**config.mk**
```make
export PLATFORM = ihp-sg13g2
export DESIGN_NAME = morse_rx_fsm
export DESIGN_NICKNAME = d
export VERILOG_FILES = /design/src/rtl/morse_rx_fsm.sv
export SDC_FILE = /design/constraint.sdc
export NUM_CORES = 1
export LEC_CHECK = 0
export CAP_MARGIN = 20
export CORE_UTILIZATION = 55
export DETAILED_ROUTE_END_ITERATION = 8
export DONT_BUFFER_PORTS = 1
export HOLD_SLACK_MARGIN = 0.12
export PLACE_DENSITY = 0.73
export RECOVER_POWER = 25
export SLEW_MARGIN = 25
export SYNTH_ARGS = -nofsm -noshare
export SYNTH_HDL_FRONTEND = slang
export SYNTH_SLANG_ARGS = --single-unit
```
**constraint.sdc**
```tcl
create_clock -name clock -period 3.1 [get_ports clock]
set_input_delay 0 -clock clock [delete_from_list [all_inputs] [get_ports clock]]
set_output_delay 0 -clock clock [all_outputs]
set_load 0.02 [all_outputs]
```
**src/rtl/morse_rx_fsm.sv**
```systemverilog
// Morse line receiver: measures mark/space run lengths, classifies
// dots and dashes and assembles up to five symbols per character.
module morse_rx_fsm #(
    parameter int unsigned UNIT = 1
) (
    input  logic       clock,
    input  logic       reset,
    input  logic       led_in,
    output logic       sym_valid,
    output logic       symbol,
    output logic       char_valid,
    output logic [4:0] char_code,
    output logic [2:0] char_len,
    output logic       err
);

    localparam logic [15:0] DASH_MIN = 16'(2 * UNIT);
    localparam logic [15:0] MARK_ERR = 16'(4 * UNIT + 1);
    localparam logic [15:0] GAP_END  = 16'(3 * UNIT);

    typedef enum logic [1:0] {
        IDLE,
        MARK,
        SPACE,
        LOCKOUT
    } state_t;

    state_t      state_q, state_d;
    logic [15:0] cnt_q, cnt_d;
    logic [15:0] cnt_inc;
    logic [4:0]  buf_q, buf_d;
    logic [2:0]  len_q, len_d;
    logic        is_dash;

    logic       sym_valid_q, sym_valid_d;
    logic       symbol_q, symbol_d;
    logic       char_valid_q, char_valid_d;
    logic [4:0] code_q, code_d;
    logic [2:0] clen_q, clen_d;
    logic       err_q, err_d;

    assign cnt_inc = (cnt_q == 16'hFFFF) ? cnt_q : cnt_q + 16'd1;
    assign is_dash = (cnt_q >= DASH_MIN);

    assign sym_valid  = sym_valid_q;
    assign symbol     = symbol_q;
    assign char_valid = char_valid_q;
    assign char_code  = code_q;
    assign char_len   = clen_q;
    assign err        = err_q;

    // Next-state, run counter, symbol buffer and registered outputs
    always_comb begin
        state_d      = state_q;
        cnt_d        = cnt_q;
        buf_d        = buf_q;
        len_d        = len_q;
        sym_valid_d  = 1'b0;
        symbol_d     = symbol_q;
        char_valid_d = 1'b0;
        code_d       = code_q;
        clen_d       = clen_q;
        err_d        = 1'b0;

        unique case (state_q)
            IDLE: begin
                if (led_in) begin
                    state_d = MARK;
                    cnt_d   = 16'd1;
                end
            end
            MARK: begin
                if (led_in) begin
                    if (cnt_inc == MARK_ERR) begin
                        err_d   = 1'b1;
                        buf_d   = 5'd0;
                        len_d   = 3'd0;
                        cnt_d   = 16'd0;
                        state_d = LOCKOUT;
                    end else begin
                        cnt_d = cnt_inc;
                    end
                end else begin
                    sym_valid_d   = 1'b1;
                    symbol_d      = is_dash;
                    buf_d[len_q]  = is_dash;
                    len_d         = len_q + 3'd1;
                    cnt_d         = 16'd1;
                    state_d       = SPACE;
                end
            end
            SPACE: begin
                if (led_in) begin
                    if (len_q == 3'd5) begin
                        err_d   = 1'b1;
                        buf_d   = 5'd0;
                        len_d   = 3'd0;
                        cnt_d   = 16'd0;
                        state_d = LOCKOUT;
                    end else begin
                        cnt_d   = 16'd1;
                        state_d = MARK;
                    end
                end else if (cnt_inc == GAP_END) begin
                    char_valid_d = 1'b1;
                    code_d       = buf_q;
                    clen_d       = len_q;
                    buf_d        = 5'd0;
                    len_d        = 3'd0;
                    cnt_d        = 16'd0;
                    state_d      = IDLE;
                end else begin
                    cnt_d = cnt_inc;
                end
            end
            LOCKOUT: begin
                if (led_in) begin
                    cnt_d = 16'd0;
                end else if (cnt_inc == GAP_END) begin
                    cnt_d   = 16'd0;
                    state_d = IDLE;
                end else begin
                    cnt_d = cnt_inc;
                end
            end
            default: begin
                state_d = IDLE;
                cnt_d   = 16'd0;
                buf_d   = 5'd0;
                len_d   = 3'd0;
            end
        endcase
    end

    // State and output registers, cleared asynchronously
    always_ff @(posedge clock or posedge reset) begin
        if (reset) begin
            state_q      <= IDLE;
            cnt_q        <= 16'd0;
            buf_q        <= 5'd0;
            len_q        <= 3'd0;
            sym_valid_q  <= 1'b0;
            symbol_q     <= 1'b0;
            char_valid_q <= 1'b0;
            code_q       <= 5'd0;
            clen_q       <= 3'd0;
            err_q        <= 1'b0;
        end else begin
            state_q      <= state_d;
            cnt_q        <= cnt_d;
            buf_q        <= buf_d;
            len_q        <= len_d;
            sym_valid_q  <= sym_valid_d;
            symbol_q     <= symbol_d;
            char_valid_q <= char_valid_d;
            code_q       <= code_d;
            clen_q       <= clen_d;
            err_q        <= err_d;
        end
    end

endmodule

```
---- After elaboration in Yosys (flattened, before gate mapping) ----
Cells that the tools add are included.
Widths: inputs -> output; s select.
word-level totals
  bits in registers ....................... 38
  bits of input ports ..................... 3
  output and inout bits ................... 12
  logic and storage cells ................. 77
operators by class
  add/sub/neg operators ................... 2
  $lt $le $gt $ge ......................... 3
  equality and inequality tests ........... 12
  multiplexer cells ....................... 42
  bitwise operators ....................... 1
  reduce and logical (&&, ||, !) cells .... 7
operators with widths
  kind                   number
  $mux 16                7
  $pmux 16 s4            1
  $mux 5                 5
  $add 16x1->16 const B  1
  $eq 16x16->1 const B   1
  $eq 16x2->1 const B    1
  $eq 16x3->1 const B    1
  $ge 16x2->1 const B    1
  $mux 3                 5
  $mux 2                 7
  $mux 1                 11
  $pmux 5 s2             1
  $ne 3x3->1 const B     3
  $pmux 2 s4             1
  $pmux 3 s2             1
  $reduce_and 3->1       2
  $bwmux 5               1
  $eq 2x2->1 const B     2
  $lt 3x4->1 const B     1
  $ne 2x2->1 const B     2
  $reduce_and 4->1       1
  $add 3x1->3 const B    1
  $demux 1 s3            1
  $eq 3x3->1 const B     1
  8 further kinds        8

---- Depth between registers and ports, before layout ----
Gate-level depths: netlist of the first run.
  depth in word-level cells ............... 7
  mapped depth ............................ 7

---- Worst setup path before layout of the first run ----
Ideal clock, no wire load.
  path kind ............................... flip-flop to flip-flop
  start point ............................. register cnt_q[6]
  end point ............................... register len_q[2]
  setup time .............................. 0.119 ns
  arrival time ............................ 0.999 ns
  required time ........................... 2.981 ns
  path slack .............................. 1.982 ns
  stages on the path, launching flop included .. 8
  buffers on the path ..................... 2
  path through ............................ dfrbpq_1 or4_1 nor3_2 nand3_1 buf_4 and3_1 buf_4 a21o_1
on the way
  cells in the longest elaborated chain, start to end .. 5
  elaborated cells on any way between the ends .. 8
  classes of those cells .................. 1 x add/sub; 5 x eq/ne; 1 x mux; 1 x reduce/logical
ends and longest elaborated chain
  what                                                  RTL line  source
  start, declared                                       29        logic [15:0] cnt_q, cnt_d;
  start signal, assigned                                150       cnt_q <= cnt_d;
  $add 16x1->16 / $eq 16x16->1 (equally long branches)  42        assign cnt_inc = (cnt_q == 16'hFFFF) ? cnt_q : cnt_q + 16'd1;
  $mux 16 *                                             42
  $eq 16x2->1 / $eq 16x3->1 (equally long branches)     104, 74
  $ne 3x3->1 (no line)                                  -
  $reduce_and 4->1 (no line) *                          -
  end signal, assigned                                  152       len_q <= len_d;
  end, declared                                         32        logic [2:0] len_q, len_d;
Mark *: on every way between the ends. The rest lies on a longest branch, timed or not.
A chain may end at the register's enable or synchronous reset.

---- Worst setup path after layout of the first run ----
  start point ............................. register cnt_q[2]
  end point ............................... register cnt_q[7]
on the way
  cells in the longest elaborated chain, start to end .. 6
  elaborated cells on any way between the ends .. 11
  classes of those cells .................. 1 x add/sub; 3 x eq/ne; 7 x mux
ends and longest elaborated chain
  what                                                  RTL line      source
  $add 16x1->16 / $eq 16x16->1 (equally long branches)  42
  $mux 16 *                                             42
  $eq 16x2->1 / $eq 16x3->1 (equally long branches)     104, 119, 74
  $mux 16 (on tied branches)                            104, 119, 74
  $mux 16 (on tied branches)                            117, 73, 93
  $pmux 16 s4 *                                         65            unique case (state_q)
Marks and branches as above.

==> impl_metrics.csv, run 1 <==
group,metric,value,unit
clock_tree,clock_sinks,38,
clock_tree,cts_resized,0,
detailed_routing,wl,6290,microns
finish,area_growth,4.76,%
clock_tree,clkLatencyLatePin,0.22,ns
die,core,6590,sq um
timing,tightest_slew,0.386,ns
place,place_ws,1.71,ns
power_and_ir_drop,p_comb_share,22.6,%
logic_synthesis,synth-seq-area-share,48.3,%
timing,rsz0062_at_grt,"false",
setup_path,worstPathRequired,3.19,ns
logic_synthesis,synth_area_per_cell,15.9,sq um
finish,final_nets,264,
detailed_routing,ant_nets,0,
timing,finalSetupTns,0,ns
setup_path,end_kind,"register",
place,portBuffers,0,
timing,fin_crit_sh,45.6,%
timing,setup_viol,0,
timing,fanout_violations,0,
timing,fmax,0.707,GHz
clock_tree,cts_root_buf,"buf_4",
global_route,grt_pass1_vias,1807,
clock_tree,cts_tree,"built",
power_and_ir_drop,p_clk_share,14.1,%
clock_tree,htreeDepth,3,
hold_path,hold_depth,4,
detailed_routing,wl_metal4,159,microns
setup_path,critPathKind,"register to register",
timing,min_period,1.41,ns
power_and_ir_drop,seqPwrFrac,63.3,%
die,die_height,119,microns
die,taps,0,
setup_path,start_kind,"register",
global_route,grt_usage,6.63,%
global_route,grt_pass1_wl,10300,microns
power_and_ir_drop,p_int,1.11,mW
detailed_routing,dr.pass1.iters,4,
die,rows,21,
global_route,grt_max_degree,13,
detailed_routing,wl_metal2,3110,microns
logic_synthesis,yosys_warnings,1,
die,ioPinCount,15,
logic_synthesis,syn-instance-count,242,
global_route,overflow,0,
detailed_routing,via_count,1767,
timing,drv_slew,0,
setup_path,r2r_slack,1.69,ns
clock_tree,cts_buffer_depth,2,
power_and_ir_drop,p_leak,181,nW
finish,diodes,0,
die,die_w,119,microns
finish,drive_gt1_share,5.75,%
power_and_ir_drop,switchingPower,402,uW
clock_tree,cts_inserted_buffers,9,
logic_synthesis,synth_seq_cells,38,
power_and_ir_drop,peakVddDrop,4.31,mV
hold_path,hp-class,"primary input to register",
place,place.detailed.hpwl,4570,microns
logic_synthesis,synth_area,3850,sq um
die,die_area,14100,sq um
setup_path,arrival,1.51,ns
place,gp_congestion,0.452,
setup_path,r2r_cells,6,
detailed_routing,dr_wl_metal3,3020,microns
logic_synthesis,synth_cell_types,31,
setup_path,crit_fanout,7,
clock_tree,cts.clk_slew.worst_paths,0.04,ns
status,status,"finished, final reports clean",
logic_synthesis,synthFlopType,"dfrbpq_1",
detailed_routing,wl_per_cell,24.1,microns
run,cap_violations,0,
detailed_routing,drc,0,
timing,fin_ws,1.69,ns
logic_synthesis,synth_nets,245,
timing,skew,0.00427,ns
power_and_ir_drop,p_sw_share,26.6,%
detailed_routing,drt_iter0_markers,129,
power_and_ir_drop,power.density,375,nW/um^2
timing,max_slew_margin,84.6,%
global_route,antenna_found_initial,0,
power_and_ir_drop,power.total,1.51,mW
die,start_util,58.5,%
detailed_routing,avgViaCountPerCell,6.77,
clock_tree,postCtsSetupBuffers,0,
timing,final-hold-violation-count,0,
power groups by stage:
stage | Combinational, mW | Clock, mW | Sequential (mW)
2_1_floorplan | 0.294 | 0 | 0.933
3_3_place_gp | 0.327 | 0 | 0.964
3_5_place_dp | 0.330 | 0 | 0.968
4_1_cts | 0.339 | 0.218 | 0.959
5_1_grt | 0.384 | 0.244 | 0.974
6_report | 0.341 | 0.213 | 0.957
layout make-up:
| type | count | area, sq um |
|---|---|---|
| Clock inverter | 2 | 10.9 |
| Fill cell | 332 | 2550 |
| Clock buffer | 9 | 131 |
| Sequential cell | 38 | 1860 |
| Multi-Input combinational cell | 177 | 1780 |
| Timing Repair Buffer | 18 | 158 |
| Inverter | 17 | 92.5 |
stage by stage:
stage          util, %  hold slack [ns]  cell area [sq um]  cells
2_1_floorplan        -            0.108               3850    242
3_3_place_gp      58.1           0.0762               3830    245
3_5_place_dp      58.1           0.0828               3830    245
4_1_cts           61.0            0.267               4020    259
5_1_grt           61.2            0.289               4040    261
6_report          61.2            0.269               4040    261
timing repair:
action | CTS | global route
hold buffers | 3 | 0
endpoints found under the setup margin | 0 | 0
hold endpoints to repair | 23 | 0
logic make-up (layout without fill, tap and decap cells):
family,after synthesis,in the layout,synth area share (%)
AOI/OAI and AO/OA,64,64,16.4
buffers and inverters,27,46,5.41
DFF,38,38,48.3
muxes,9,9,4.24
and+or+nand+nor,104,104,25.6
flip-flops by register name, indices dropped and copies added, names as in the netlist:
name / cells
char_valid: 1
char_len: 3
len_q: 3
buf_q: 5
state_q: 2
err: 1
cnt_q: 16
sym_valid: 1
char_code: 5
symbol: 1
synth_stat cells, types with 3 or more instances:
cell type  number  area [sq um]
and3_1          4          50.8
dfrbpq_1       38          1860
nor2_1         20           145
and2_1          5          45.4
a21oi_1        19           172
nor3_1          8          72.6
nor2b_1         9          81.6
nand2b_1        6          54.4
buf_1           3          21.8
nand4_1         6          65.3
mux2_1          9           163
buf_2           3          27.2
o21ai_1        32           290
inv_1          17          92.5
nand2_1        17           123
nand3b_1        5          63.5
buf_4           3          43.5
a221oi_1        4          58.1
nand3_1        11          99.8
a21o_1          8           102
cells in the final DEF (no fill, tap or decap), types with 2 or more instances in the layout:
master | netlist | layout
and4_1 | 2 | 2
nand2b_1 | 6 | 6
dfrbpq_1 | 38 | 38
buf_4 | 3 | 9
nand2_1 | 17 | 17
mux2_1 | 9 | 9
o21ai_1 | 32 | 32
nor2_1 | 20 | 20
nor3_1 | 8 | 8
and2_1 | 5 | 5
or2_1 | 2 | 2
nand3b_1 | 5 | 5
nor4_2 | 2 | 2
a221oi_1 | 4 | 4
nor3_2 | 2 | 2
nand4_1 | 6 | 6
and3_1 | 4 | 4
a21oi_1 | 19 | 19
nor2b_1 | 9 | 9
buf_1 | 3 | 15
inv_1 | 17 | 19
a21o_1 | 8 | 8
dlygate4sd3_1 | 0 | 3
nand3_1 | 11 | 11
worst paths after layout:
path                           from        end
setup / recovery           cnt_q[2]   cnt_q[7]
min in group asynchronous     reset   cnt_q[5]
hold / removal               led_in   len_q[0]
max in group asynchronous     reset  sym_valid
hold reg to reg            buf_q[1]   buf_q[1]
setup reg to reg           cnt_q[2]   cnt_q[7]
worst max-delay path, cell delays in order, from the launching register on:
cell and delay (ns):
dfrbpq_1 0.23, and4_1 0.27, nand4_1 0.25, nor2_2 0.18, buf_1 0.18, o21ai_1 0.10
o21ai_1 0.05
per-layer routing:
| layer | part of all wire [%] | track usage (%) | vias to the layer above |
|---|---|---|---|
| Metal1 | - | - | 917 |
| Metal5 | 0 | 0 | - |
| Metal3 | 48 | 10.9 | 42 |
| Metal2 | 49 | 16.0 | 808 |
| Metal4 | 2.5 | 0.169 | 0 |
No activity file was read; power rests on OpenSTA's default activity.
==> run 2: changes to the inputs <==
--- a/config.mk
+++ b/config.mk
@@ -10,7 +10,7 @@
 export DETAILED_ROUTE_END_ITERATION = 8
 export DONT_BUFFER_PORTS = 1
 export HOLD_SLACK_MARGIN = 0.12
-export PLACE_DENSITY = 0.73
+export PLACE_DENSITY = 0.76
 export RECOVER_POWER = 25
 export SLEW_MARGIN = 25
 export SYNTH_ARGS = -nofsm -noshare
==> constraint.sdc (replaced) <==
create_clock -name clock -period 1.2 [get_ports clock]
set_input_delay 0 -clock clock [delete_from_list [all_inputs] [get_ports clock]]
set_output_delay 0 -clock clock [all_outputs]
set_load 0.02 [all_outputs]
==> run 2 against run 1 <==
Compared with the run above:
- wire length grew 9.7%
- via count grew 7.9%
- largest cell class unchanged
- worst setup slack got worse by 1.6 ns
- clock skew is 0.0025 ns higher
- first-iteration DRC count shrank 3.1%
- hold slack got worse by 0.11 ns
- non-clock buffer count is 41 higher
- register-to-register slack worse by 1.6 ns
- cell count increased by 16%
==> impl_metrics.csv, run 2 (synthesis gave the netlist of run 1 again) <==
group,metric,value,unit
timing,min_period,1.14,ns
setup_path,slowest_delay,0.41,ns
setup_path,crit_fanout,8,
setup_path,crit_path_frequent_cell,"o21ai_1",
finish,final_cell_mix,"44 x buf_1, 32 x o21ai_1, 25 x dfrbpq_1",
die,core,6590,sq um
place,gp_congestion,0.455,
run,cap_violations,0,
global_route,overflow,0,
power_and_ir_drop,power.density,916,nW/um^2
timing,fanout_violations,0,
detailed_routing,wl_metal4,119,microns
timing,skew,0.00673,ns
global_route,grt_pass1_wl,11100,microns
clock_tree,cts.clk_slew.worst_paths,0.04,ns
global_route,grt_max_degree,12,
setup_path,cp.buffers_inverters,3,
timing,fmax,0.875,GHz
finish,drive_gt1_share,13.9,%
global_route,grt_usage,6.97,%
global_route,grt_pass1_vias,1901,
die,taps,0,
detailed_routing,drt_iter0_markers,125,
detailed_routing,wl_per_cell,22.8,microns
detailed_routing,wl,6900,microns
power_and_ir_drop,p_sw_share,26.7,%
die,die_height,119,microns
power_and_ir_drop,peakVddDrop,12.8,mV
finish,diodes,0,
finish,largest_register_ffs,16,
detailed_routing,drc,0,
finish,final_common_cell,"buf_1",
die,rows,21,
clock_tree,htreeDepth,3,
timing,rsz0062_at_grt,"true",
setup_path,end_kind,"register",
timing,final-hold-violation-count,0,
power_and_ir_drop,seqPwrFrac,60.4,%
finish,largest_register,"cnt_q",
timing,max_slew_margin,90.7,%
timing,drv_slew,0,
power_and_ir_drop,p_comb_share,26.1,%
setup_path,worstPathRequired,1.29,ns
setup_path,critPathTopFamily,"buffers and inverters",
place,place_ws,0.00906,ns
die,ioPinCount,15,
hold_path,hp-class,"primary input to register",
clock_tree,cts_root_buf,"buf_4",
detailed_routing,wl_metal2,3590,microns
detailed_routing,dr.pass1.iters,4,
die,start_util,58.5,%
detailed_routing,avgViaCountPerCell,6.31,
setup_path,slowest_stage,"dlygate4sd3_1",
power_and_ir_drop,p_int,3.01,mW
power_and_ir_drop,power.total,4.11,mW
detailed_routing,dr_wl_metal3,3190,microns
setup_path,path_cells,"dlygate4sd3_1, buf_1, nand2_1, o21ai_1, buf_2, a21oi_1, o21ai_1",
finish,final_nets,305,
power_and_ir_drop,switchingPower,1.10,mW
timing,finalSetupTns,0,ns
timing,tightest_slew,0.234,ns
timing,fin_crit_sh,95.3,%
detailed_routing,via_count,1906,
setup_path,critPathKind,"primary input to register",
clock_tree,cts_buffer_depth,2,
die,die_area,14100,sq um
finish,area_growth,16.5,%
global_route,antenna_found_initial,0,
setup_path,arrival,1.23,ns
place,portBuffers,0,
clock_tree,clock_sinks,38,
timing,whs,0.161,ns
setup_path,start_kind,"primary input",
clock_tree,cts_inserted_buffers,9,
timing,setup_viol,0,
clock_tree,cts_tree,"built",
clock_tree,clkLatencyLatePin,0.22,ns
power_and_ir_drop,p_clk_share,13.5,%
detailed_routing,ant_nets,0,
place,place.detailed.hpwl,4940,microns
timing,fin_ws,0.0568,ns
status,status,"finished, final reports clean",
die,die_w,119,microns
power_and_ir_drop,p_leak,158,nW
## run 2: cell types whose count changed in the layout (fill, tap and decap cells not counted), moves of 2 or more
cell | previous run | this run
buf_8 | 0 | 5
buf_2 | 0 | 4
dfrbpq_2 | 0 | 13
dlygate4sd3_1 | 3 | 5
buf_1 | 15 | 44
dfrbpq_1 | 38 | 25
## run 2: cell type report
cell class | count | area, sq um
Clock buffer | 9 | 131
Clock inverter | 2 | 10.9
Fill cell | 318 | 2100
Inverter | 17 | 92.5
Multi-Input combinational cell | 177 | 1800
Sequential cell | 38 | 1890
Timing Repair Buffer | 59 | 570
## run 2: worst reg2reg max path: stages, from the launching register on
cell           delay, ns
dfrbpq_1            0.23
nand2_1             0.10
nor2_2              0.08
nand2_1             0.06
a21oi_1             0.10
dlygate4sd3_1       0.39
a21o_1              0.07
## run 2: final timing paths
check / from / to / slack, ns / cells after the start
worst max-delay path: led_in / cnt_q[12] / 0.06 / 7
min in group asynchronous: reset / cnt_q[6] / 0.42 / 2
worst min register to register: buf_q[2] / buf_q[2] / 0.33 / 1
worst max register to register: len_q[0] / len_q[2] / 0.06 / 6
max in group asynchronous: reset / char_len[1] / 0.34 / 4
worst min-delay path: led_in / char_code[4] / 0.16 / 4
## run 2: power by group through the flow
stage | Sequential (mW) | Combinational (mW) | Clock, mW
final | 2.49 | 1.07 | 0.554
after global routing | 2.53 | 1.18 | 0.633
after CTS | 2.48 | 1.02 | 0.567
after detailed placement | 2.50 | 0.984 | 0
after global placement | 2.49 | 0.966 | 0
after floorplan | 2.41 | 0.759 | 0
## run 2: stage by stage
step           cell area [sq um]  cells  util [%]
6_report                    4490    302      68.1
5_1_grt                     4490    302      68.1
3_5_place_dp                4080    272      61.9
4_1_cts                     4310    288      65.3
3_3_place_gp                4080    272      61.9
2_1_floorplan               3850    242         -
## run 2: per-layer routing
metal | share of wire [%] | global-route usage, %
Metal4 | 1.7 | 0
Metal3 | 46 | 11.7
Metal5 | 0 | 0
Metal2 | 52 | 16.8
## run 2: what timing repair did
| action | 4_1_cts | 5_1_grt |
|---|---|---|
| setup endpoints to repair | 8 | 31 |
| gates resized for setup | 1 | 20 |
| hold endpoints to repair | 24 | 0 |
| hold buffers | 5 | 0 |
| setup buffers | 0 | 14 |
| pin swaps | 0 | 10 |
==> run 3: changes to the inputs <==
--- a/config.mk
+++ b/config.mk
@@ -6,6 +6,7 @@
 export NUM_CORES = 1
 export LEC_CHECK = 0
 export CAP_MARGIN = 20
+export CORE_ASPECT_RATIO = 0.8
 export CORE_UTILIZATION = 55
 export DETAILED_ROUTE_END_ITERATION = 8
 export DONT_BUFFER_PORTS = 1
==> run 3 against run 2 <==
Compared with the run above:
- core utilization decreased by 2.4 points
- register-to-register slack got worse by 0.03 ns
- combinational power decreased by 5%
- clock power increased by 2%
- hold slack got worse by 0.020 ns
- total power decreased by 1.4%
- count of clock-buffer cells in the layout unchanged
- final area decreased by 2.1%
- via count increased by 0.73%
- cell count decreased by 0.99%
==> impl_metrics.csv, run 3 (synthesis gave the netlist of run 1 again) <==
group,metric,value,unit
finish,final_common_cell,"buf_1",
setup_path,worstPathRequired,1.31,ns
setup_path,end_kind,"register",
clock_tree,cts_inserted_buffers,9,
finish,utilization,65.7,%
power_and_ir_drop,peakVddDrop,8.26,mV
die,die_area,14100,sq um
timing,fanout_violations,0,
global_route,grt_pass1_vias,1878,
finish,fin_cells,299,
detailed_routing,avgViaCountPerCell,6.42,
detailed_routing,drt_iter0_markers,148,
clock_tree,cts_tree,"built",
die,ioPinCount,15,
die,rows,19,
place,place_ws,0.0252,ns
detailed_routing,ant_nets,0,
finish,drive_gt1_share,12.4,%
global_route,grt_usage,6.94,%
global_route,antenna_found_initial,0,
setup_path,start_kind,"register",
finish,final_nets,302,
timing,fin_ws,0.0291,ns
run,cap_violations,0,
timing,min_period,1.17,ns
detailed_routing,wl,7000,microns
setup_path,critPathKind,"register to register",
clock_tree,cts_root_buf,"buf_4",
clock_tree,cts_buffer_depth,2,
timing,fin_crit_sh,97.6,%
finish,diodes,0,
global_route,grt_pass1_wl,11000,microns
timing,tightest_slew,0.254,ns
finish,final_cell_mix,"41 x buf_1, 32 x o21ai_1, 31 x dfrbpq_1",
power_and_ir_drop,power.density,922,nW/um^2
status,status,"finished, final reports clean",
clock_tree,cts.clk_slew.worst_paths,0.05,ns
global_route,overflow,0,
die,die_w,129,microns
finish,largest_register_ffs,16,
finish,area_growth,14.0,%
clock_tree,htreeDepth,3,
place,gp_congestion,0.455,
timing,whs,0.141,ns
detailed_routing,via_count,1920,
timing,skew,0.00850,ns
finish,nFillCells,329,
clock_tree,clock_sinks,38,
die,taps,0,
detailed_routing,wl_per_cell,23.4,microns
die,core,6690,sq um
finish,multi_input_area,1800,sq um
timing,setup_viol,0,
timing,fmax,0.854,GHz
finish,largest_register,"cnt_q",
place,dpl.cell_count,275,
place,portBuffers,0,
finish,seq_area,1870,sq um
timing,max_slew_margin,89.9,%
place,place.detailed.hpwl,4960,microns
timing,drv_slew,0,
timing,finalSetupTns,0,ns
setup_path,arrival,1.28,ns
detailed_routing,dr.pass1.iters,4,
die,start_util,57.6,%
global_route,grt_max_degree,13,
timing,final-hold-violation-count,0,
die,die_height,110,microns
timing,rsz0062_at_grt,"true",
power_and_ir_drop,p_leak,167,nW
hold_path,hp-class,"primary input to register",
setup_path,crit_fanout,8,
detailed_routing,drc,0,
clock_tree,clkLatencyLatePin,0.23,ns
run 3: power breakdown:
group          switching [mW]  total [mW]  internal, mW
registers               0.277        2.47          2.19
clock network           0.287       0.567         0.280
logic                   0.541        1.02         0.477
total                    1.11        4.05          2.95
run 3: worst paths after layout:
path	start	to	slack, ns	cells past startpoint
setup reg to reg	cnt_q[6]	len_q[2]	0.03	5
min in group asynchronous	reset	char_code[1]	0.43	2
max in group asynchronous	reset	char_code[3]	0.41	4
hold reg to reg	cnt_q[2]	cnt_q[2]	0.31	1
hold / removal	led_in	buf_q[2]	0.14	5
setup / recovery	cnt_q[6]	len_q[2]	0.03	5
run 3: per-layer routing:
layer / routed length (microns) / GRT usage [%] / up-vias
Metal5: 0 / 0 / -
Metal4: 250 / 0 / 0
Metal3: 3400 / 12.6 / 49
Metal2: 3340 / 15.3 / 876
Metal1: - / - / 995
run 3: through the flow:
stage               cell area [sq um]  total power [mW]
finish                           4390              4.05
global route                     4390              4.27
CTS                              4270              4.02
detailed placement               4060              3.44
global placement                 4060              3.42
floorplan                        3850              3.17
run 3: worst max-delay path: stages (launching register included):
cell and delay, ns:
dfrbpq_1 0.21, or4_1 0.25, nor3_2 0.10, nand3_1 0.16
and3_2 0.19, a21o_1 0.14
run 3: final cells by class:
class / count / area share (%)
inverter: 17 / 2.11
clock buffer: 9 / 2.97
clock inverter: 2 / 0.248
sequential: 38 / 42.7
multi-input combinational: 177 / 40.9
timing repair buffer: 56 / 11.1
run 3: timing repair:
| action | CTS | global route |
|---|---|---|
| setup endpoints to repair | 2 | 31 |
| hold buffers | 4 | 0 |
| hold endpoints to repair | 26 | 0 |
| resized for setup | 1 | 20 |
| pin swaps | 0 | 13 |
| setup buffers | 0 | 7 |
